<file path="config.mk">
export PLATFORM = ihp-sg13g2
export DESIGN_NAME = if_stage
export DESIGN_NICKNAME = d
export VERILOG_FILES = /design/src/rtl/rv_pkg.sv /design/src/rtl/if_id_reg.sv /design/src/rtl/if_stage.sv
export SDC_FILE = /design/constraint.sdc
export NUM_CORES = 1
export LEC_CHECK = 0
export BUFFER_PORTS_ARGS = -buffer_cell sg13g2_buf_2
export CAP_MARGIN = 40
export CELL_PAD_IN_SITES_DETAIL_PLACEMENT = 0
export CELL_PAD_IN_SITES_GLOBAL_PLACEMENT = 2
export CORE_MARGIN = 25
export CORE_UTILIZATION = 29
export CTS_CLUSTER_SIZE = 7
export DETAILED_ROUTE_END_ITERATION = 8
export PLACE_DENSITY_LB_ADDON = 0.12
export SYNTH_ARGS = -nofsm -noshare
export SYNTH_HDL_FRONTEND = slang
export SYNTH_HIERARCHICAL = 1
export SYNTH_SLANG_ARGS = --single-unit
</file>
<file path="constraint.sdc">
create_clock -name clk -period 1.4 [get_ports clk]
set_input_delay 0 -clock clk [delete_from_list [all_inputs] [get_ports clk]]
set_output_delay 0 -clock clk [all_outputs]
set_load 0.03 [all_outputs]
</file>
<file path="src/rtl/rv_pkg.sv">
// Shared RV32I definitions: widths, special instruction words, opcodes,
// fetch state encoding and the IF/ID payload type.
package rv_pkg;

  localparam int unsigned XLEN = 32;

  localparam logic [31:0] NOP    = 32'h0000_0013;
  localparam logic [31:0] ECALL  = 32'h0000_0073;
  localparam logic [31:0] EBREAK = 32'h0010_0073;

  localparam logic [6:0] OP_RTYPE  = 7'b0110011;
  localparam logic [6:0] OP_LOAD   = 7'b0000011;
  localparam logic [6:0] OP_IMM    = 7'b0010011;
  localparam logic [6:0] OP_STORE  = 7'b0100011;
  localparam logic [6:0] OP_BRANCH = 7'b1100011;
  localparam logic [6:0] OP_JAL    = 7'b1101111;
  localparam logic [6:0] OP_JALR   = 7'b1100111;

  typedef enum logic [1:0] {
    RUN   = 2'd0,
    DRAIN = 2'd1,
    HALT  = 2'd2
  } fetch_state_e;

  typedef struct packed {
    logic [XLEN-1:0] pc;
    logic [XLEN-1:0] pc4;
    logic [31:0]     instr;
    logic            valid;
  } if_id_t;

  // A bubble decodes as addi x0,x0,0 so it can never disturb architectural state.
  localparam if_id_t IF_ID_BUBBLE = '{pc: '0, pc4: '0, instr: NOP, valid: 1'b0};

  function automatic logic is_halt_instr(input logic [31:0] w);
    return (w == ECALL) || (w == EBREAK);
  endfunction

endpackage

</file>
<file path="src/rtl/if_id_reg.sv">
// Pipeline register with load/flush/hold; reset and flush both yield a bubble.
module if_id_reg
  import rv_pkg::*;
(
  input  logic   clk,
  input  logic   rst,
  input  logic   i_load,
  input  logic   i_flush,
  input  if_id_t i_d,
  output if_id_t o_q
);

  if_id_t r_q;

  // Flush wins over load; neither asserted means hold.
  always_ff @(posedge clk) begin
    if (rst || i_flush) begin
      r_q <= IF_ID_BUBBLE;
    end else if (i_load) begin
      r_q <= i_d;
    end
  end

  assign o_q = r_q;

endmodule

</file>
<file path="src/rtl/if_stage.sv">
// RV32I instruction fetch: PC and next-PC selection, IF/ID register,
// ECALL/EBREAK drain-and-halt sequencing and a fetched-instruction counter.
module if_stage
  import rv_pkg::*;
#(
  parameter logic [XLEN-1:0] RESET_PC     = 32'h0000_0000,
  parameter int unsigned     DRAIN_CYCLES = 3
) (
  input  logic            clk,
  input  logic            rst,
  input  logic            stall_i,
  input  logic            redirect_i,
  input  logic [XLEN-1:0] redirect_pc_i,
  output logic [XLEN-1:0] imem_addr_o,
  input  logic [31:0]     imem_rdata_i,
  output logic [XLEN-1:0] if_id_pc_o,
  output logic [XLEN-1:0] if_id_pc4_o,
  output logic [31:0]     if_id_instr_o,
  output logic            if_id_valid_o,
  output logic            halted_o,
  output logic            misalign_o,
  output logic [31:0]     fetch_count_o
);

  localparam int unsigned DRAIN_W = 3;

  fetch_state_e      r_state;
  fetch_state_e      w_state_nxt;
  logic [XLEN-1:0]   r_pc;
  logic [XLEN-1:0]   w_pc_nxt;
  logic [XLEN-1:0]   w_pc4;
  logic [DRAIN_W-1:0] r_drain;
  logic [DRAIN_W-1:0] w_drain_nxt;
  logic              r_halted;
  logic              r_misalign;
  logic              w_misalign_nxt;
  logic [31:0]       r_fetch_count;
  logic              w_count_inc;
  logic              w_load;
  logic              w_flush;
  if_id_t            w_if_id_d;
  if_id_t            w_if_id_q;

  assign w_pc4     = r_pc + XLEN'(4);
  assign w_if_id_d = '{pc: r_pc, pc4: w_pc4, instr: imem_rdata_i, valid: 1'b1};

  always_ff @(posedge clk) begin
    if (rst) begin
      r_state <= RUN;
    end else begin
      r_state <= w_state_nxt;
    end
  end

  // Priority inside RUN/DRAIN: redirect > stall > normal; HALT ignores everything.
  always_comb begin
    w_state_nxt    = r_state;
    w_pc_nxt       = r_pc;
    w_drain_nxt    = r_drain;
    w_misalign_nxt = 1'b0;
    w_count_inc    = 1'b0;
    w_load         = 1'b0;
    w_flush        = 1'b0;
    case (r_state)
      RUN, DRAIN: begin
        if (redirect_i) begin
          w_state_nxt    = RUN;
          w_pc_nxt       = {redirect_pc_i[XLEN-1:2], 2'b00};
          w_flush        = 1'b1;
          w_misalign_nxt = (redirect_pc_i[1:0] != 2'b00);
        end else if (!stall_i) begin
          if (r_state == RUN) begin
            w_load      = 1'b1;
            w_count_inc = 1'b1;
            if (is_halt_instr(imem_rdata_i)) begin
              w_state_nxt = DRAIN;
              w_drain_nxt = DRAIN_W'(DRAIN_CYCLES);
            end else begin
              w_pc_nxt = w_pc4;
            end
          end else begin
            w_flush     = 1'b1;
            w_drain_nxt = r_drain - DRAIN_W'(1);
            if (r_drain == DRAIN_W'(1)) begin
              w_state_nxt = HALT;
            end
          end
        end
      end
      default: ;
    endcase
  end

  always_ff @(posedge clk) begin
    if (rst) begin
      r_pc          <= RESET_PC;
      r_drain       <= '0;
      r_halted      <= 1'b0;
      r_misalign    <= 1'b0;
      r_fetch_count <= '0;
    end else begin
      r_pc       <= w_pc_nxt;
      r_drain    <= w_drain_nxt;
      r_halted   <= (w_state_nxt == HALT);
      r_misalign <= w_misalign_nxt;
      if (w_count_inc) begin
        r_fetch_count <= r_fetch_count + 32'd1;
      end
    end
  end

  if_id_reg u_if_id_reg (
    .clk     (clk),
    .rst     (rst),
    .i_load  (w_load),
    .i_flush (w_flush),
    .i_d     (w_if_id_d),
    .o_q     (w_if_id_q)
  );

  assign imem_addr_o   = r_pc;
  assign if_id_pc_o    = w_if_id_q.pc;
  assign if_id_pc4_o   = w_if_id_q.pc4;
  assign if_id_instr_o = w_if_id_q.instr;
  assign if_id_valid_o = w_if_id_q.valid;
  assign halted_o      = r_halted;
  assign misalign_o    = r_misalign;
  assign fetch_count_o = r_fetch_count;

endmodule
</file>
After elaboration in Yosys (flattened, before gate mapping) --
Index checks and enable logic that the tools add are counted.
Storage, ports and cells: bits in registers 168
Cells by class: add/sub/neg operators 3, equal/unequal tests 8, mux-type cells 20, bitwise gates (word level) 3, reductions and logical operators 9
Operators by type and width (count):
- $mux W32 | 4
- $add A32 B1 Y32 const B | 1
- $add A32 B3 Y32 const B | 1
- $eq A32 B21 Y1 const B | 1
- $eq A32 B7 Y1 const B | 1
- $mux W2 | 6
- $mux W1 | 8
- $reduce_and A4 Y1 | 2
- $mux W3 | 2
- $ne A2 B1 Y1 const B | 2
- $reduce_bool A2 Y1 | 2
- $eq A3 B1 Y1 const B | 1
- $not A1 Y1 | 3
- $reduce_or A3 Y1 | 1
- $sub A3 B1 Y3 const B | 1
- $eq A2 B1 Y1 const B | 1
- $eq A2 B2 Y1 const B | 1
- $logic_not A2 Y1 | 1
- $logic_or A1 B1 Y1 | 2
- $ne A2 B2 Y1 const B | 1
- $reduce_or A2 Y1 | 1

Logic depth before layout (Yosys ltp) --
depth in word-level cells 8, gate-level depth with buffers 11

Cells and area by module --
The synthesis kept the hierarchy.
By module, submodules not included:
- if_stage | instances 1, cells an instance 574, area an instance 8307.3 µm²
- if_id_reg | instances 1, cells an instance 423, area an instance 8124.9 µm²

Worst setup path before layout --
OpenSTA, ideal clock, no wires.
kind reg2reg, start reg r_pc[3], in the netlist imem_addr_o[3], end reg r_pc[31], in the netlist imem_addr_o[31], library setup time 0.125 ns, arrival 1.529 ns, data required time 1.275 ns, setup slack -0.254 ns, cell stages (with the launch flop) 10, path buffers 3, clock period less this slack 1.654 ns, path through dfrbpq_1 buf_2 and4_1 buf_2 nand4_1 buf_2 nor4_2 mux2_1 a221oi_1 o21ai_1
Between the ends: word-level cells in the longest chain between the ends 5
RTL lines:
- from (decl) | RTL line if_stage.sv:29 | logic [XLEN-1:0] r_pc;
- from (signal assigned) | RTL line if_stage.sv:102 | r_pc <= w_pc_nxt;
- $add A32 B3 Y32 | RTL line if_stage.sv:44 | assign w_pc4 = r_pc + XLEN'(4);
- $mux W32 | RTL line if_stage.sv:75 | if (is_halt_instr(imem_rdata_i)) begin
- $mux W32 | RTL line if_stage.sv:72 | if (r_state == RUN) begin
- $mux W32 | RTL line if_stage.sv:71 | end else if (!stall_i) begin
- $mux W32 | RTL line if_stage.sv:66 | if (redirect_i) begin
No other way between the ends. The select of a mux whose other input is x is not followed. A chain may end at the register's enable or synchronous reset.

Worst setup path in the final report --
start reg r_pc[2], in the netlist imem_addr_o[2], end reg r_pc[28], in the netlist imem_addr_o[28]
Same word-level chain as after synthesis.

==> results.cfg <==
[clocking]
clk_pin_slew_ns = 0.03
clock-root-buffer = buf_8
htree_levels = 5
clk_latency_ns = 0.38
cts_buffer_depth = 3
clock_sink_count = 166
cts_buffers = 49
cts_tree = done

[placed_design]
port-buffer-count = 228
place_hpwl_um = 34800
placedCellCount = 1490
gp_congestion = 0.519
dp_slack_ns = -0.0563

[synthesis]
yosysSeqAreaShare = 0.495
netlist-cell-type-count = 35
avgSynthCellArea_um2 = 16.5
netlist_area_mm2 = 0.0164
synth-seq-cells = 166
synthCells = 997
yosysWarnings = 4

[sta]
clock.fmax_mhz = 711
tightest_slew_ns = 0.213
drv_fanout = 1
rsz0062_at_grt = yes
drv_slew = 0
finalSetupViolations = 3
fin_worst_skew_ns = 0.00682
hold_violations = 0
finalCriticalPeriod_ns = 1.41
slew_headroom = 0.915
period_share = 1.01
worst_slack_ns = -0.00738

[global_route]
grt.total_usage = 0.0682
grt_pass1_vias = 8899
grt_pass1_wl_um = 64800
antenna_found_initial = 0
grt_max_degree = 17
grt-ovfl-total = 0

[worst_setup_path]
critPathBufInv = 2
crit_path_end_kind = flop
path_delay_family = simple AND/OR/NAND/NOR gates
crit_path_start_kind = flop
worstPathCellList = and4_2 > nand4_1 > buf_2 > nor4_2 > buf_2 > nand3_1 > a21o_1 > a21oi_2
critical_path_required_ns = 1.65
path_class = flop to flop
arrival_ns = 1.65
cpPeakStageDelay_ns = 0.20
cp_max_fo = 4
crit_slowest_cell = and4_2
cp_common_cell = buf_2

[pwr]
p_per_area_mw_per_mm2 = 543
p_leak_nw = 2150
max-vdd-ir-drop_uv = 23500

[final_layout]
instances_no_fill = 1639
drive_above_1_share = 0.261
layout.nets = 1701
final_core_util = 0.417
syn2layout_area_growth_pct = 41.3
antenna_cells = 0

[routing]
wl_metal2_um = 22800
wirelength_um = 44000
metal4_length_um = 350
drtIter0Drc = 374
antenna_left = 0
via_count = 8295
first_pass_iters = 4
drc = 0
avgViaCountPerCell = 5.06
wl_per_cell_um = 26.9
route.metal3.wl_um = 20900

[die]
die_area_mm2 = 0.0830
nWellTaps = 0
die_w_um = 288
die_h_um = 288
start_util = 0.295
core_area_mm2 = 0.0557
rows = 62
pin_count = 231

[outcome]
violations = max-fanout violations, negative setup slack
status = complete, but fails checks

[flow_run]
maxCapViolations = 0

[min_path]
hp-class = primary input to flop
==> synth_stat cells <==
cell,instances,area share
tiehi,2,0.00088
nor2_2,1,0.00066
buf_4,1,0.00088
nand3b_1,1,0.00077
nand2b_1,100,0.055
nor4_1,15,0.0099
dfrbpq_1,166,0.49
or2_1,26,0.014
or3_1,1,0.00077
xnor2_1,32,0.028
nand2_1,130,0.057
mux2_1,1,0.0011
nand4_1,18,0.012
a21oi_2,60,0.053
buf_8,2,0.0029
a21oi_1,81,0.045
and3_1,6,0.0046
nor2_1,78,0.034
and2_1,20,0.011
a221oi_1,4,0.0035
tielo,1,0.00044
and4_1,4,0.0035
inv_1,15,0.0050
nor3_1,21,0.012
a22oi_1,22,0.015
buf_16,9,0.025
nor4_2,5,0.0066
or4_1,3,0.0027
o21ai_1,37,0.020
buf_1,50,0.022
nand3_1,21,0.012
buf_2,24,0.013
xor2_1,29,0.026
nor2b_1,9,0.0050
a21o_1,2,0.0015
==> path summary, 6_finish.rpt <==
check             slack (ns)             endpoint  cells after the start                start
hold / removal          0.09           r_drain[2]                      6              stall_i
setup / recovery      -0.007      imem_addr_o[28]                      8       imem_addr_o[2]
setup reg to reg      -0.007      imem_addr_o[28]                      8       imem_addr_o[2]
hold reg to reg         0.30  u_if_id_reg/o_q[16]                      2  u_if_id_reg/o_q[16]
==> per-stage QoR <==
stage                     total power [W]  hold WS [ns]  instance area [um^2]  TNS (ns)
after floorplan                   0.00717         0.106                 17800    -0.432
after global placement            0.00747         0.174                 20200   -0.0836
after detailed placement          0.00747         0.180                 20200    -0.211
after CTS                          0.0128       0.00996                 22900   -0.0274
after global routing               0.0131        0.0792                 23200    -0.921
final                              0.0126        0.0940                 23200   -0.0163
==> cells by family (layout without fill, tap and decap cells) <==
logic type      Yosys count  count (layout)  share of synthesized area
compound gates          206             206                      0.138
flops                   166             166                      0.495
buf+inv                 101             573                     0.0689
other cells               3             173                    0.00133
mux                       1               1                    0.00110
simple gates            459             459                      0.242
xor+xnor                 61              61                     0.0539
==> layout by cell type, fill, tap and decap left out, types with 3 or more instances in the layout <==
cell type,n
dlygate4sd3_1,65
nand3_1,21
nor3_1,18
nand2_2,5
or4_1,3
buf_16,16
a221oi_1,4
inv_1,21
nor3_2,3
and3_1,4
nand4_1,18
a21oi_2,64
buf_8,43
nor4_2,9
o21ai_1,37
buf_1,163
nor2_1,75
buf_2,259
a21oi_1,77
nor4_1,11
xor2_1,29
dfrbpq_1,153
tielo,6
nand2b_1,100
buf_4,6
nand2_1,125
tiehi,167
or2_1,26
nor2b_1,9
and2_1,19
xnor2_1,32
nor2_2,4
a22oi_1,22
dfrbpq_2,13
==> registers in the layout, summed over array words and instances, names as in the netlist <==
register	cells
fetch_count_o	32
halted_o	1
imem_addr_o	30
misalign_o	1
r_drain	3
r_state	2
u_if_id_reg/o_q	97
==> what timing repair did <==
action / CTS / global route
setup buffers: 12 / 19
hold endpoints to repair: 68 / 0
gates resized for setup: 4 / 43
gates cloned: 0 / 0
pin swaps: 6 / 26
setup endpoints to repair: 14 / 90
hold buffers: 65 / 0
==> final cells by class <==
| type | instances | area (um^2) |
|---|---|---|
| clock buffers | 51 | 1520 |
| clock inverters | 6 | 32.7 |
| fillers | 3551 | 32500 |
| inverters | 15 | 81.6 |
| multi-input cells | 727 | 7270 |
| flip-flops and latches | 166 | 8160 |
| tie cells | 173 | 1260 |
| repair buffers | 501 | 4900 |
==> report_power, final <==
group	total [W]	internal, W	switching [W]
Sequential	0.00657	0.00653	0.0000386
Combinational	0.000961	0.000415	0.000546
Clock	0.00509	0.00342	0.00166
==> per-layer routing <==
metal,track usage,vias up,share of wire
Metal2,0.159,3653,0.52
Metal5,0,-,0.000091
Metal1,-,4572,-
Metal4,0,2,0.0079
Metal3,0.118,68,0.47
==> tightest hold or removal path, stage by stage <==
cell	delay (ns)
buf_2	0.07
buf_1	0.11
nor4_1	0.06
o21ai_1	0.06
or3_1	0.08
a221oi_1	0.06
(Power assumes the default switching activity.)
